[config.mk]
export PLATFORM = ihp-sg13g2
export DESIGN_NAME = branch_resolve_unit
export DESIGN_NICKNAME = d
export VERILOG_FILES = /design/src/rtl/branch_resolve_unit.sv
export SDC_FILE = /design/constraint.sdc
export NUM_CORES = 1
export LEC_CHECK = 0
export ABC_AREA = 1
export BUFFER_PORTS_ARGS = -buffer_cell sg13g2_buf_2
export CORE_MARGIN = 18
export CORE_UTILIZATION = 45
export CTS_CLUSTER_SIZE = 8
export DETAILED_ROUTE_END_ITERATION = 7
export GPL_ROUTABILITY_DRIVEN = 0
export PLACE_DENSITY = 0.67
export SETUP_SLACK_MARGIN = 0.05
export SYNTH_ARGS = -nofsm -noshare
export SYNTH_HDL_FRONTEND = slang
export SYNTH_SLANG_ARGS = --single-unit
[constraint.sdc]
create_clock -name i_clk -period 3.3 [get_ports i_clk]
set_input_delay 0.825 -clock i_clk [delete_from_list [all_inputs] [get_ports i_clk]]
set_output_delay 0.825 -clock i_clk [all_outputs]
set_load 0.02 [all_outputs]
[src/rtl/branch_resolve_unit.sv]
// Branch resolve unit.
// Carries each fetched branch prediction (taken bit and predicted target) through the F->D and
// D->E pipeline registers. In EX it compares the prediction against the resolved outcome and
// produces the misprediction flushes, the corrected fetch PC, a registered training update for
// the 2-bit predictor, and saturating performance counters.
//
// Ports:
//   i_clk, i_reset      core clock, synchronous active-high reset
//   i_pc_f, i_valid_f   IF instruction PC and valid
//   i_pred_taken_f      predictor direction for the IF instruction
//   i_pred_target_f     predicted target (meaningful when i_pred_taken_f=1)
//   i_stall_d           hold the F->D register
//   i_flush_e_in        insert a bubble into EX (load-use)
//   i_branch_e          EX instruction is a conditional branch
//   i_taken_e           resolved branch condition
//   i_target_e          resolved branch target
//   o_mispredict_e      EX branch mispredicted (combinational)
//   o_flush_d           kill the ID instruction
//   o_flush_e           kill the EX-bound instruction
//   o_redirect_pc       corrected fetch PC, 0 unless o_mispredict_e
//   o_upd_valid         a branch resolved last cycle
//   o_branch_taken      last resolved outcome, held across non-branch cycles
//   o_branch_cnt        resolved branches, saturating
//   o_mispred_cnt       mispredictions, saturating
module branch_resolve_unit #(
    parameter int unsigned XLEN  = 32,
    parameter int unsigned CNT_W = 16
) (
    input  logic             i_clk,
    input  logic             i_reset,
    input  logic [XLEN-1:0]  i_pc_f,
    input  logic             i_pred_taken_f,
    input  logic [XLEN-1:0]  i_pred_target_f,
    input  logic             i_valid_f,
    input  logic             i_stall_d,
    input  logic             i_flush_e_in,
    input  logic             i_branch_e,
    input  logic             i_taken_e,
    input  logic [XLEN-1:0]  i_target_e,
    output logic             o_mispredict_e,
    output logic             o_flush_d,
    output logic             o_flush_e,
    output logic [XLEN-1:0]  o_redirect_pc,
    output logic             o_upd_valid,
    output logic             o_branch_taken,
    output logic [CNT_W-1:0] o_branch_cnt,
    output logic [CNT_W-1:0] o_mispred_cnt
);

    logic            r_valid_d;
    logic [XLEN-1:0] r_pc_d;
    logic            r_pred_d;
    logic [XLEN-1:0] r_tgt_d;

    logic            r_valid_e;
    logic [XLEN-1:0] r_pc_e;
    logic            r_pred_e;
    logic [XLEN-1:0] r_tgt_e;

    logic             r_upd_valid;
    logic             r_branch_taken;
    logic [CNT_W-1:0] r_branch_cnt;
    logic [CNT_W-1:0] r_mispred_cnt;

    logic            w_resolve;
    logic            w_mispredict;
    logic [XLEN-1:0] w_pc_plus4;

    // EX-stage branch inputs are only meaningful for a live instruction.
    assign w_resolve    = r_valid_e & i_branch_e;
    // A taken/taken match still mispredicts if the predicted target was wrong.
    assign w_mispredict = w_resolve & ((i_taken_e != r_pred_e) |
                                       (i_taken_e & r_pred_e & (i_target_e != r_tgt_e)));
    assign w_pc_plus4   = r_pc_e + XLEN'(4);

    always_comb begin
        o_redirect_pc = '0;
        if (w_mispredict) begin
            o_redirect_pc = i_taken_e ? i_target_e : w_pc_plus4;
        end
    end

    assign o_mispredict_e = w_mispredict;
    assign o_flush_d      = w_mispredict;
    assign o_flush_e      = w_mispredict | i_flush_e_in;

    // F->D register: mispredict beats stall.
    always_ff @(posedge i_clk) begin
        if (i_reset) begin
            r_valid_d <= 1'b0;
            r_pc_d    <= '0;
            r_pred_d  <= 1'b0;
            r_tgt_d   <= '0;
        end else if (w_mispredict) begin
            r_valid_d <= 1'b0;
        end else if (!i_stall_d) begin
            r_valid_d <= i_valid_f;
            r_pc_d    <= i_pc_f;
            r_pred_d  <= i_pred_taken_f;
            r_tgt_d   <= i_pred_target_f;
        end
    end

    // D->E register: stall alone still copies D; the hazard unit pairs it with a bubble.
    always_ff @(posedge i_clk) begin
        if (i_reset) begin
            r_valid_e <= 1'b0;
            r_pc_e    <= '0;
            r_pred_e  <= 1'b0;
            r_tgt_e   <= '0;
        end else if (w_mispredict || i_flush_e_in) begin
            r_valid_e <= 1'b0;
        end else begin
            r_valid_e <= r_valid_d;
            r_pc_e    <= r_pc_d;
            r_pred_e  <= r_pred_d;
            r_tgt_e   <= r_tgt_d;
        end
    end

    // Training output holds across bubbles: the predictor samples it every cycle.
    always_ff @(posedge i_clk) begin
        if (i_reset) begin
            r_upd_valid    <= 1'b0;
            r_branch_taken <= 1'b0;
            r_branch_cnt   <= '0;
            r_mispred_cnt  <= '0;
        end else begin
            r_upd_valid <= w_resolve;
            if (w_resolve) begin
                r_branch_taken <= i_taken_e;
            end
            if (w_resolve && (r_branch_cnt != '1)) begin
                r_branch_cnt <= r_branch_cnt + CNT_W'(1);
            end
            if (w_mispredict && (r_mispred_cnt != '1)) begin
                r_mispred_cnt <= r_mispred_cnt + CNT_W'(1);
            end
        end
    end

    assign o_upd_valid    = r_upd_valid;
    assign o_branch_taken = r_branch_taken;
    assign o_branch_cnt   = r_branch_cnt;
    assign o_mispred_cnt  = r_mispred_cnt;

endmodule

[Word-level counts from Yosys, hierarchy flattened]
Index checks and enable logic that the tools add are counted.
Operators by class
  add/subtract/negate cells: 3
  $mul: 0
  divide/modulo/power cells: 0
  magnitude comparators: 0
  equality and inequality tests: 4
  shift-type cells: 0
  multiplexer cells: 2
  bitwise gates (word level): 8
  reductions and logical operators: 6
Operator list (count)
  32-bit 2-to-1 mux: 2
  16-bit by 1-bit adder with 16-bit output (second input constant): 2
  32-bit by 3-bit adder with 32-bit output (second input constant): 1
  16-bit != test (second input constant): 2
  32-bit != test: 1
  1-bit bitwise AND: 4
  2-bit OR reduction: 2
  1-bit logical AND: 2
  1-bit inverter: 2
  1-bit OR: 2
  2-bit AND reduction: 1
  1-bit logical OR: 1
  1-bit != test: 1
Word-level totals
  register bits: 166
  bits in latches: 0
  RAM bits: 0
  memory bits (read-only): 0
  bits of input ports: 104
  output and inout bits: 69
  logic and storage cells: 35
  memories: 0

[Depth between registers and ports, before layout]
Gate-level depths: netlist (run 1).
  depth after elaboration: 6
  gate-level depth with buffers: 19
  gate-level depth less buffers: 19

[Worst setup path before layout (run 1)]
Ideal clock, no wire load.
  path kind: in2out
  start: in i_taken_e
  end: out o_flush_e
  arrival: 2.176 ns
  data required time: 2.475 ns
  slack: 0.299 ns
  cell stages on the path: 13
  path buffers: 5
  path through: buf_1 > nand3_1 > nor4_1 > nand4_1 > nor4_1 > nand3_1 > and2_1 > buf_1 > inv_1 > nand2b_1 > buf_1 > buf_1 > buf_1
On the way
  word-level cells in the longest chain between the ends: 5
  elaborated cells between the ends (all ways): 6
  those cells by class: eq/ne: 1; bitwise: 5
Ends and longest elaborated chain
  start: declaration: RTL line 38  | input logic i_taken_e,
  1-bit bitwise AND (2 in a row): RTL line 73  | (i_taken_e & r_pred_e & (i_target_e != r_tgt_e)));
  1-bit OR (*): RTL line 72  | assign w_mispredict = w_resolve & ((i_taken_e != r_pred_e) |
  1-bit bitwise AND (*): RTL line 72
  1-bit OR (*): RTL line 85  | assign o_flush_e = w_mispredict | i_flush_e_in;
  end: declaration: RTL line 42  | output logic o_flush_e,
Mark *: on every way between the ends. The rest lies on a longest branch, timed or not.

[Worst setup path after layout (run 1)]
  start: reg r_pc_e[3]
  end: out o_redirect_pc[31]
On the way
  word-level cells in the longest chain between the ends: 3
Ends and longest elaborated chain
  start: declaration: RTL line 56  | logic [XLEN-1:0] r_pc_e;
  start signal: assignment: RTL line 115  | r_pc_e <= r_pc_d;
  32-bit by 3-bit adder with 32-bit output: RTL line 74  | assign w_pc_plus4 = r_pc_e + XLEN'(4);
  32-bit 2-to-1 mux: RTL line 79  | o_redirect_pc = i_taken_e ? i_target_e : w_pc_plus4;
  32-bit 2-to-1 mux: RTL line 78  | if (w_mispredict) begin
  end: declaration: RTL line 43  | output logic [XLEN-1:0] o_redirect_pc,
No other way between the ends.

==> run metrics, run 1 <==
status=finished with violations; failing checks=fanout limit, setup timing; Worst-path clk slew=0.03 ns; Reg2Reg Depth=13; RR Startpoint=r_tgt_e[9]$_SDFFE_PP0N_; cell row count=48; r2r setup slk=0.89 ns; Slew HR=0.851; aggregate global-route resource usage=0.0975; commonest non-fill, non-tap cell in the layout=buf_2; Initial Util=0.453; Yosys warnings=1; routed length per instance=23.7 um; share of cells above drive strength 1=0.180; clock sink count=166; WHS=0.286 ns; vias per inst=5.43; setup violators final=6; Layout area overhead=33.7%; WS Path Type=reg2out; total power=0.00531 W; root buffer cell=buf_8; Internal=0.00441 W; end point of the worst hold path=r_tgt_d[2]$_SDFFE_PP0P_; Critical Path Start Type=flip-flop; hold buffers post-CTS=0; Final #Nets=1564; DRC=0; pin count of the biggest net entering global routing=17; Detail Route Antenna Nets=0; Hold Path Stages=2; Worst-Margin Slew=0.374 ns; crit path DAT=2.56 ns; final hold violations=0; clock share of power=0.395; setup ws final=-0.0804 ns; sequential power share=0.545; switching share of power=0.170; initial antenna violation count=0; MaxCap Viol Count=0; worst-path fanout max=4; Detailed Route Iter0 Violations=472; grt ovf=0; H-tree levels=5; HP Start=r_tgt_d[2]$_SDFFE_PP0P_; multiplexer share of the synthesized area=0; RR Endpoint=r_tgt_d[19]$_SDFFE_PP0P_; Die ar.=47700 um2; CTS tree=built; worst skew pair latency=0.37 ns; vias in the first global route=7907; Pwr per Cell Area=265 nW/um2; post-synthesis cell area=15000 um2; leak pwr=921 nW; PortBufs=172; DP HPWL=27500 um; Min-Delay Path Class=reg2reg; RSZ-0062 raised after global routing=yes; combinational share of power=0.059; first-pass GRT wire length=53100 um; Top Ports=173; largest family of logic cells by synthesized area=compound AO/OA/AOI/OAI gates; simple-gate share of the synthesized area=0.146; Setup Skew=0.00560 ns; #FFs+latches synth=166; Gate Count Post-Synth=998; FMAX=0.296 GHz; Die Height=218 um; most frequent cells in the layout=buf_2, tiehi, inv_1; TritonCTS Buffers=49; n_taps=0; Worst setup EP type=primary output; core area=33000 um2; post-synthesis xor/xnor area fraction=0.0194; Antenna Cells=0; Psw=0.000900 W; Slew Limit Fails=0; compound-gate portion of the synthesized area=0.201; Final Cycle Share=1.02; Vias=7943; die span in x=218 um; Max clock buf depth=3; max-fanout violation count=1; WP data required=2.47 ns; final wirelength=34700 um; post-route minimum period=3.38 ns; Synth cell types=27; DR pass1 iterations=5; Seq/Total Area, Yosys=0.543; Peak VDD IR=0.00604 V; syn_area_per_cell=15.0 um2
==> cell type report <==
cell class,instances,area (um2)
clock buffers,49,1500
clock inverters,6,32.7
fillers,1799,13000
flip-flops and latches,166,8140
inverters,165,909
tie cells,166,1200
repair buffers,306,2630
multi-input cells,606,5580
==> state kept, by name, indices dropped and copies added, names as in the netlist, 16 cells and up <==
signal / count
r_tgt_e: 32
r_tgt_d: 32
r_pc_e: 32
r_pc_d: 32
o_branch_cnt: 16
o_mispred_cnt: 16
==> power by group through the flow <==
stage / combinational (W) / sequential, W / clock (W)
3_5_place_dp: 0.000304 / 0.00291 / 0
4_1_cts: 0.000309 / 0.00289 / 0.00213
6_report: 0.000315 / 0.00289 / 0.00210
5_1_grt: 0.000357 / 0.00290 / 0.00222
2_1_floorplan: 0.000185 / 0.00290 / 0
3_3_place_gp: 0.000300 / 0.00291 / 0
==> worst max path at each step <==
stage / startpoint / to / slack, ns / cells past startpoint
CTS: r_pc_e[2]$_SDFFE_PP0N_ / o_redirect_pc[31] / -0.1 / 18
finish: r_pc_e[3]$_SDFFE_PP0N_ / o_redirect_pc[31] / -0.08 / 19
global placement: i_target_e[23] / r_tgt_d[19]$_SDFFE_PP0P_ / 0.17 / 15
global route: r_pc_e[3]$_SDFFE_PP0N_ / o_redirect_pc[31] / -0.26 / 19
floorplan: i_taken_e / o_flush_e / 0.30 / 13
detailed placement: i_target_e[23] / o_flush_e / 0.15 / 12
==> worst max-delay path, stage by stage, from the launching register on <==
cell,delay [ns]
dfrbpq_2,0.19
nand2_2,0.06
nor3_2,0.12
buf_1,0.09
nand4_1,0.10
buf_2,0.12
nor3_2,0.10
nand4_1,0.17
nor3_2,0.11
nand4_1,0.16
nor3_2,0.12
nand4_1,0.15
nor3_2,0.13
buf_2,0.13
nand3_1,0.10
nand2_1,0.07
nand2_2,0.05
nor2b_2,0.06
nor2b_2,0.06
buf_8,0.09
==> synthesized netlist by cell type, drive strengths merged <==
| library cell | instances | area, um2 |
|---|---|---|
| tiehi | 1 | 7.26 |
| nand2 | 60 | 446 |
| a221oi | 2 | 29.0 |
| and4 | 1 | 14.5 |
| a21o | 2 | 25.4 |
| nor2 | 79 | 573 |
| xnor2 | 12 | 174 |
| o21ai | 148 | 1340 |
| nand2b | 9 | 81.6 |
| xor2 | 8 | 116 |
| and2 | 3 | 27.2 |
| nor2b | 22 | 207 |
| dfrbpq | 166 | 8130 |
| nand3 | 15 | 136 |
| and3 | 1 | 12.7 |
| nand3b | 1 | 12.7 |
| nand4 | 13 | 142 |
| a21oi | 167 | 1520 |
| nor4 | 5 | 54.4 |
| a22oi | 9 | 97.6 |
| buf | 60 | 435 |
| nor3 | 49 | 481 |
| inv | 165 | 902 |
==> per-stage QoR <==
step	setup TNS, ns	setup slack [ns]	cells	util	area [um2]
after floorplan	0	0.299	1163	-	16200
after global placement	0	0.175	1372	0.546	18000
after detailed placement	0	0.155	1372	0.546	18000
after CTS	-0.640	-0.0973	1480	0.606	20000
after global routing	-1.62	-0.259	1464	0.606	20000
final	-0.282	-0.0804	1464	0.606	20000
==> what timing repair did <==
| item | 4_1_cts | 5_1_grt |
|---|---|---|
| setup buffers | 53 | 10 |
| gates resized for setup | 12 | 20 |
| setup endpoints to repair | 8 | 29 |
| pin swaps | 13 | 22 |
==> logic make-up after synthesis <==
| kind of cell | after synthesis |
|---|---|
| AO/OA/AOI/OAI | 328 |
| buffers and inverters | 225 |
| XOR/XNOR | 20 |
| flip-flops | 166 |
| AND/OR/NAND/NOR | 258 |
| other | 1 |
==> routing by layer <==
layer	GRT usage	routed length (um)	vias up
Metal1	-	-	4200
Metal2	0.257	19000	3509
Metal3	0.142	13900	228
Metal4	0.00537	1760	6
Metal5	0	11	-
Power figures use the tool's default switching activity.
==> inputs of run 2 (changes only) <==
- BUFFER_PORTS_ARGS: -buffer_cell sg13g2_buf_2 -> -buffer_cell sg13g2_buf_4
- CAP_MARGIN: unset -> 20
==> run metrics, run 2 (synthesis results as in run 1) <==
status=finished with violations; failing checks=fanout limit; worst-path fanout max=4; RR Startpoint=r_tgt_e[9]$_SDFFE_PP0N_; root buffer cell=buf_8; most frequent cells in the layout=buf_4, inv_1, tiehi; Worst-Margin Slew=0.264 ns; initial antenna violation count=0; max-fanout violation count=1; crit-path cells=nand2_2 -> nor3_2 -> nand4_1 -> buf_2 -> nor3_2 -> nand4_1 -> nor3_2 -> nand4_1 -> nor3_2 -> nand4_1 -> nor3_2 -> buf_2 -> nand3_1 -> buf_2 -> nand2_2 -> a21oi_2 -> buf_8; Die ar.=47700 um2; Pwr per Cell Area=258 nW/um2; Metal2 Wirelength=19100 um; Worst setup EP type=primary output; vias per inst=5.40; die span in x=218 um; H-tree levels=5; PortBufs=172; Antenna Cells=0; DRC=0; Slew HR=0.895; aggregate global-route resource usage=0.0965; post-route minimum period=3.26 ns; Vias=7760; Detailed Route Iter0 Violations=470; non-filler cells, final=1437; WS Path Type=reg2out; Final Cycle Share=0.988; leak pwr=899 nW; Final #Nets=1537; end point of the worst hold path=r_tgt_d[14]$_SDFFE_PP0P_; crit path DAT=2.43 ns; share of cells above drive strength 1=0.186; clock sink count=166; WP data required=2.47 ns; Layout area overhead=38.4%; vias in the first global route=7752; Die Height=218 um; HP Start=r_tgt_d[14]$_SDFFE_PP0P_; Top Ports=173; MaxCap Viol Count=0; DR pass1 iterations=4; most frequent CP cell=nor3_2; TritonCTS Buffers=49; worst skew pair latency=0.37 ns; core area=33000 um2; grt ovf=0; r2r setup slk=0.99 ns; commonest non-fill, non-tap cell in the layout=buf_4; hold buffers post-CTS=0; Placed Cells=1368; cell row count=48; setup violators final=0; Setup Skew=0.00838 ns; CTS tree=built; RSZ-0062 raised after global routing=yes; FMAX=0.307 GHz; routed length on Metal4=1430 um; first-pass GRT wire length=52400 um; Metal3 WL=14200 um; Reg2Reg Depth=14; Peak VDD IR=0.00323 V; routed length per instance=24.2 um; family with the most delay on the worst path=simple AND/OR/NAND/NOR gates; Detail Route Antenna Nets=0; setup ws final=0.0412 ns; Worst Path Buf+Inv=4; pin count of the biggest net entering global routing=17; DP HPWL=28000 um; CP max stage delay=0.19 ns; n_taps=0; CP max-delay cell=dfrbpq_1; Worst-path clk slew=0.03 ns; final hold violations=0; final wirelength=34800 um; RR Endpoint=r_tgt_e[16]$_SDFFE_PP0N_; pre-CTS WS=0.144 ns; Slew Limit Fails=0; Hold Path Stages=2; Initial Util=0.453; Critical Path Start Type=flip-flop; Max clock buf depth=3; Min-Delay Path Class=reg2reg
## run 2: repair_timing
action | CTS | global route
pin swaps | 9 | 15
setup buffers | 7 | 7
resized for setup | 18 | 12
setup endpoints to repair | 8 | 19
## run 2: cell type report
class,instances,area [um2]
clock buffers,49,1500
fillers,1748,12300
clock inverters,6,32.7
flip-flops and latches,166,8130
repair buffers,279,3370
tie cells,166,1200
multi-input cells,606,5570
inverters,165,907
## run 2: worst max-delay path by stage
| stage | slack [ns] | end | from | depth (start not counted) |
|---|---|---|---|---|
| floorplan | 0.30 | o_flush_e | i_taken_e | 13 |
| global placement | 0.19 | o_redirect_pc[9] | i_target_e[23] | 13 |
| detailed placement | 0.14 | o_redirect_pc[9] | i_target_e[23] | 13 |
| CTS | -0.02 | o_redirect_pc[31] | r_pc_e[2]$_SDFFE_PP0N_ | 18 |
| global route | -0.14 | o_redirect_pc[25] | r_pc_e[3]$_SDFFE_PP0N_ | 18 |
| finish | 0.04 | o_redirect_pc[27] | r_pc_e[3]$_SDFFE_PP0N_ | 17 |
## run 2: through the flow
stage,total power [W],TNS (ns),instance area (um2),utilization,hold WS [ns]
after floorplan,0.00308,0,16200,-,0.259
after global placement,0.00324,0,18900,0.573,0.278
after detailed placement,0.00325,0,18900,0.574,0.282
after CTS,0.00536,-0.0888,20600,0.625,0.291
after global routing,0.00550,-0.933,20700,0.628,0.301
final,0.00534,0,20700,0.628,0.286
## run 2: routing by layer
layer / up-vias / track usage / share of wire
Metal2: 3439 / 0.254 / 0.55
Metal1: 4121 / - / -
Metal4: 0 / 0.00370 / 0.041
Metal5: - / 0 / 0
Metal3: 200 / 0.142 / 0.41
## run 2: power breakdown
group          switching [W]  internal [W]
clock               0.000656       0.00144
sequential         0.0000425       0.00285
combinational       0.000203      0.000141
total               0.000901       0.00443
## run 2: worst reg2reg max path, stage by stage, from the launching register on
cell      delay, ns
dfrbpq_1       0.20
xor2_1         0.12
nor4_1         0.23
nand4_1        0.14
nor4_1         0.15
nand3_1        0.12
and2_1         0.11
inv_2          0.10
nand2b_1       0.13
buf_1          0.19
buf_1          0.18
buf_1          0.16
buf_1          0.17
o21ai_1        0.13
a21oi_1        0.05
==> inputs of run 3 (changes only) <==
==> constraint.sdc (replaced) <==
create_clock -name i_clk -period 3.3 [get_ports i_clk]
set_input_delay 0.165 -clock i_clk [delete_from_list [all_inputs] [get_ports i_clk]]
set_output_delay 0.165 -clock i_clk [all_outputs]
set_load 0.02 [all_outputs]
==> run metrics, run 3 (synthesis results as in run 1) <==
routed length per instance=23.4 um; cell row count=48; Worst setup EP type=primary output; vias in the first global route=7708; Final Cycle Share=0.928; Metal2 Wirelength=19300 um; Top Ports=173; Die ar.=47700 um2; grt ovf=0; share of cells above drive strength 1=0.162; Worst-Margin Slew=0.245 ns; CTS tree=built; DRC=0; Max clock buf depth=3; crit path DAT=2.90 ns; die span in x=218 um; Setup Skew=0.00886 ns; Crit. Startpoint=r_pc_e[2]$_SDFFE_PP0N_; first-pass GRT wire length=51900 um; status=finished with violations; commonest non-fill, non-tap cell in the layout=buf_4; post-route minimum period=3.06 ns; Initial Util=0.453; Detail Route Antenna Nets=0; FMAX=0.327 GHz; failing checks=fanout limit; H-tree levels=5; aggregate global-route resource usage=0.0955; non-filler cells, final=1471; Pwr per Cell Area=253 nW/um2; routed length on Metal4=1250 um; core area=33000 um2; most frequent CP cell=nor3_2; worst skew pair latency=0.38 ns; design area=21200 um2; Slew Limit Fails=0; total power=0.00538 W; MaxCap Viol Count=0; WS Path Type=reg2out; PortBufs=172; most frequent cells in the layout=buf_4, inv_1, a21oi_1, dfrbpq_1, tiehi; post-place instance area=18800 um2; Critical Path Start Type=flip-flop; pin count of the biggest net entering global routing=17; worst-path fanout max=5; Min-Delay Path Class=in2reg; max-fanout violation count=1; DR pass1 iterations=5; HP Start=i_pc_f[0]; final wirelength=34500 um; Layout area overhead=41.9%; TritonCTS Buffers=49; WP data required=3.13 ns; Die Height=218 um; Peak VDD IR=0.00386 V; Detailed Route Iter0 Violations=495; CP max-delay cell=nand4_1; clock sink count=166; Worst Path Buf+Inv=4; Worst-path clk slew=0.03 ns; initial antenna violation count=0; vias per inst=5.31; crit-path cells=nand2_2 -> nor3_2 -> nand4_1 -> buf_4 -> nor3_2 -> nand4_1 -> buf_2 -> nor3_2 -> nand4_1 -> nor3_2 -> nand4_1 -> nor3_2 -> buf_2 -> nand3_1 -> nand2_1 -> nand2_1 -> a21oi_1 -> buf_4; RR Startpoint=r_tgt_e[3]$_SDFFE_PP0N_; Metal3 WL=14000 um; DP HPWL=27300 um; utilization after layout=0.643; Vias=7811; Final #Nets=1571; setup violators final=0; CP max stage delay=0.24 ns; WHS=0.0159 ns; final hold violations=0; Slew HR=0.902; root buffer cell=buf_8; family with the most delay on the worst path=simple AND/OR/NAND/NOR gates; Placed Cells=1361; leak pwr=878 nW; Antenna Cells=0; n_taps=0
## run 3: worst min-delay path: cells and delay by family
family                 cells  cell delay, ns
AO/OA/AOI/OAI              2            0.13
buffers and inverters      1            0.06
## run 3: area by class of cell
class	count	area [um2]
Clock buffer	49	1500
Clock inverter	6	32.7
Fill cell	1727	11800
Inverter	165	902
Multi-Input combinational cell	606	5490
Sequential cell	166	8130
Tie cell	166	1200
Timing Repair Buffer	313	3960
## run 3: worst paths after layout
| path | to | slack [ns] | cells after the start |
|---|---|---|---|
| max reg2reg | r_tgt_e[27]$_SDFFE_PP0N_ | 0.96 | 14 |
| min | r_pc_d[0]$_SDFFE_PP0P_ | 0.02 | 3 |
| min reg2reg | r_valid_e$_SDFF_PP0_ | 0.28 | 2 |
| max | o_redirect_pc[29] | 0.24 | 18 |
## run 3: timing repair
item	in CTS	in global routing
setup buffers	0	8
endpoints found under the hold margin	46	0
setup endpoints to repair	0	8
hold buffers	47	0
gates resized for setup	0	2
## run 3: report_power, final
group	total (W)	internal [W]	switching, W
registers	0.00289	0.00285	0.0000404
logic	0.000372	0.000167	0.000204
clock network	0.00211	0.00144	0.000669
## run 3: per-layer routing
| layer | global-route usage | up-vias | part of all wire |
|---|---|---|---|
| Metal5 | 0 | - | 0 |
| Metal4 | 0 | 0 | 0.036 |
| Metal3 | 0.137 | 175 | 0.41 |
| Metal2 | 0.259 | 3450 | 0.56 |
| Metal1 | - | 4186 | - |
## run 3: through the flow
stage,worst slack [ns],setup TNS [ns]
floorplan,0.968,0
detailed placement,0.491,0
global route,-0.0177,-0.0279
CTS,0.0549,0
finish,0.238,0
global placement,0.595,0
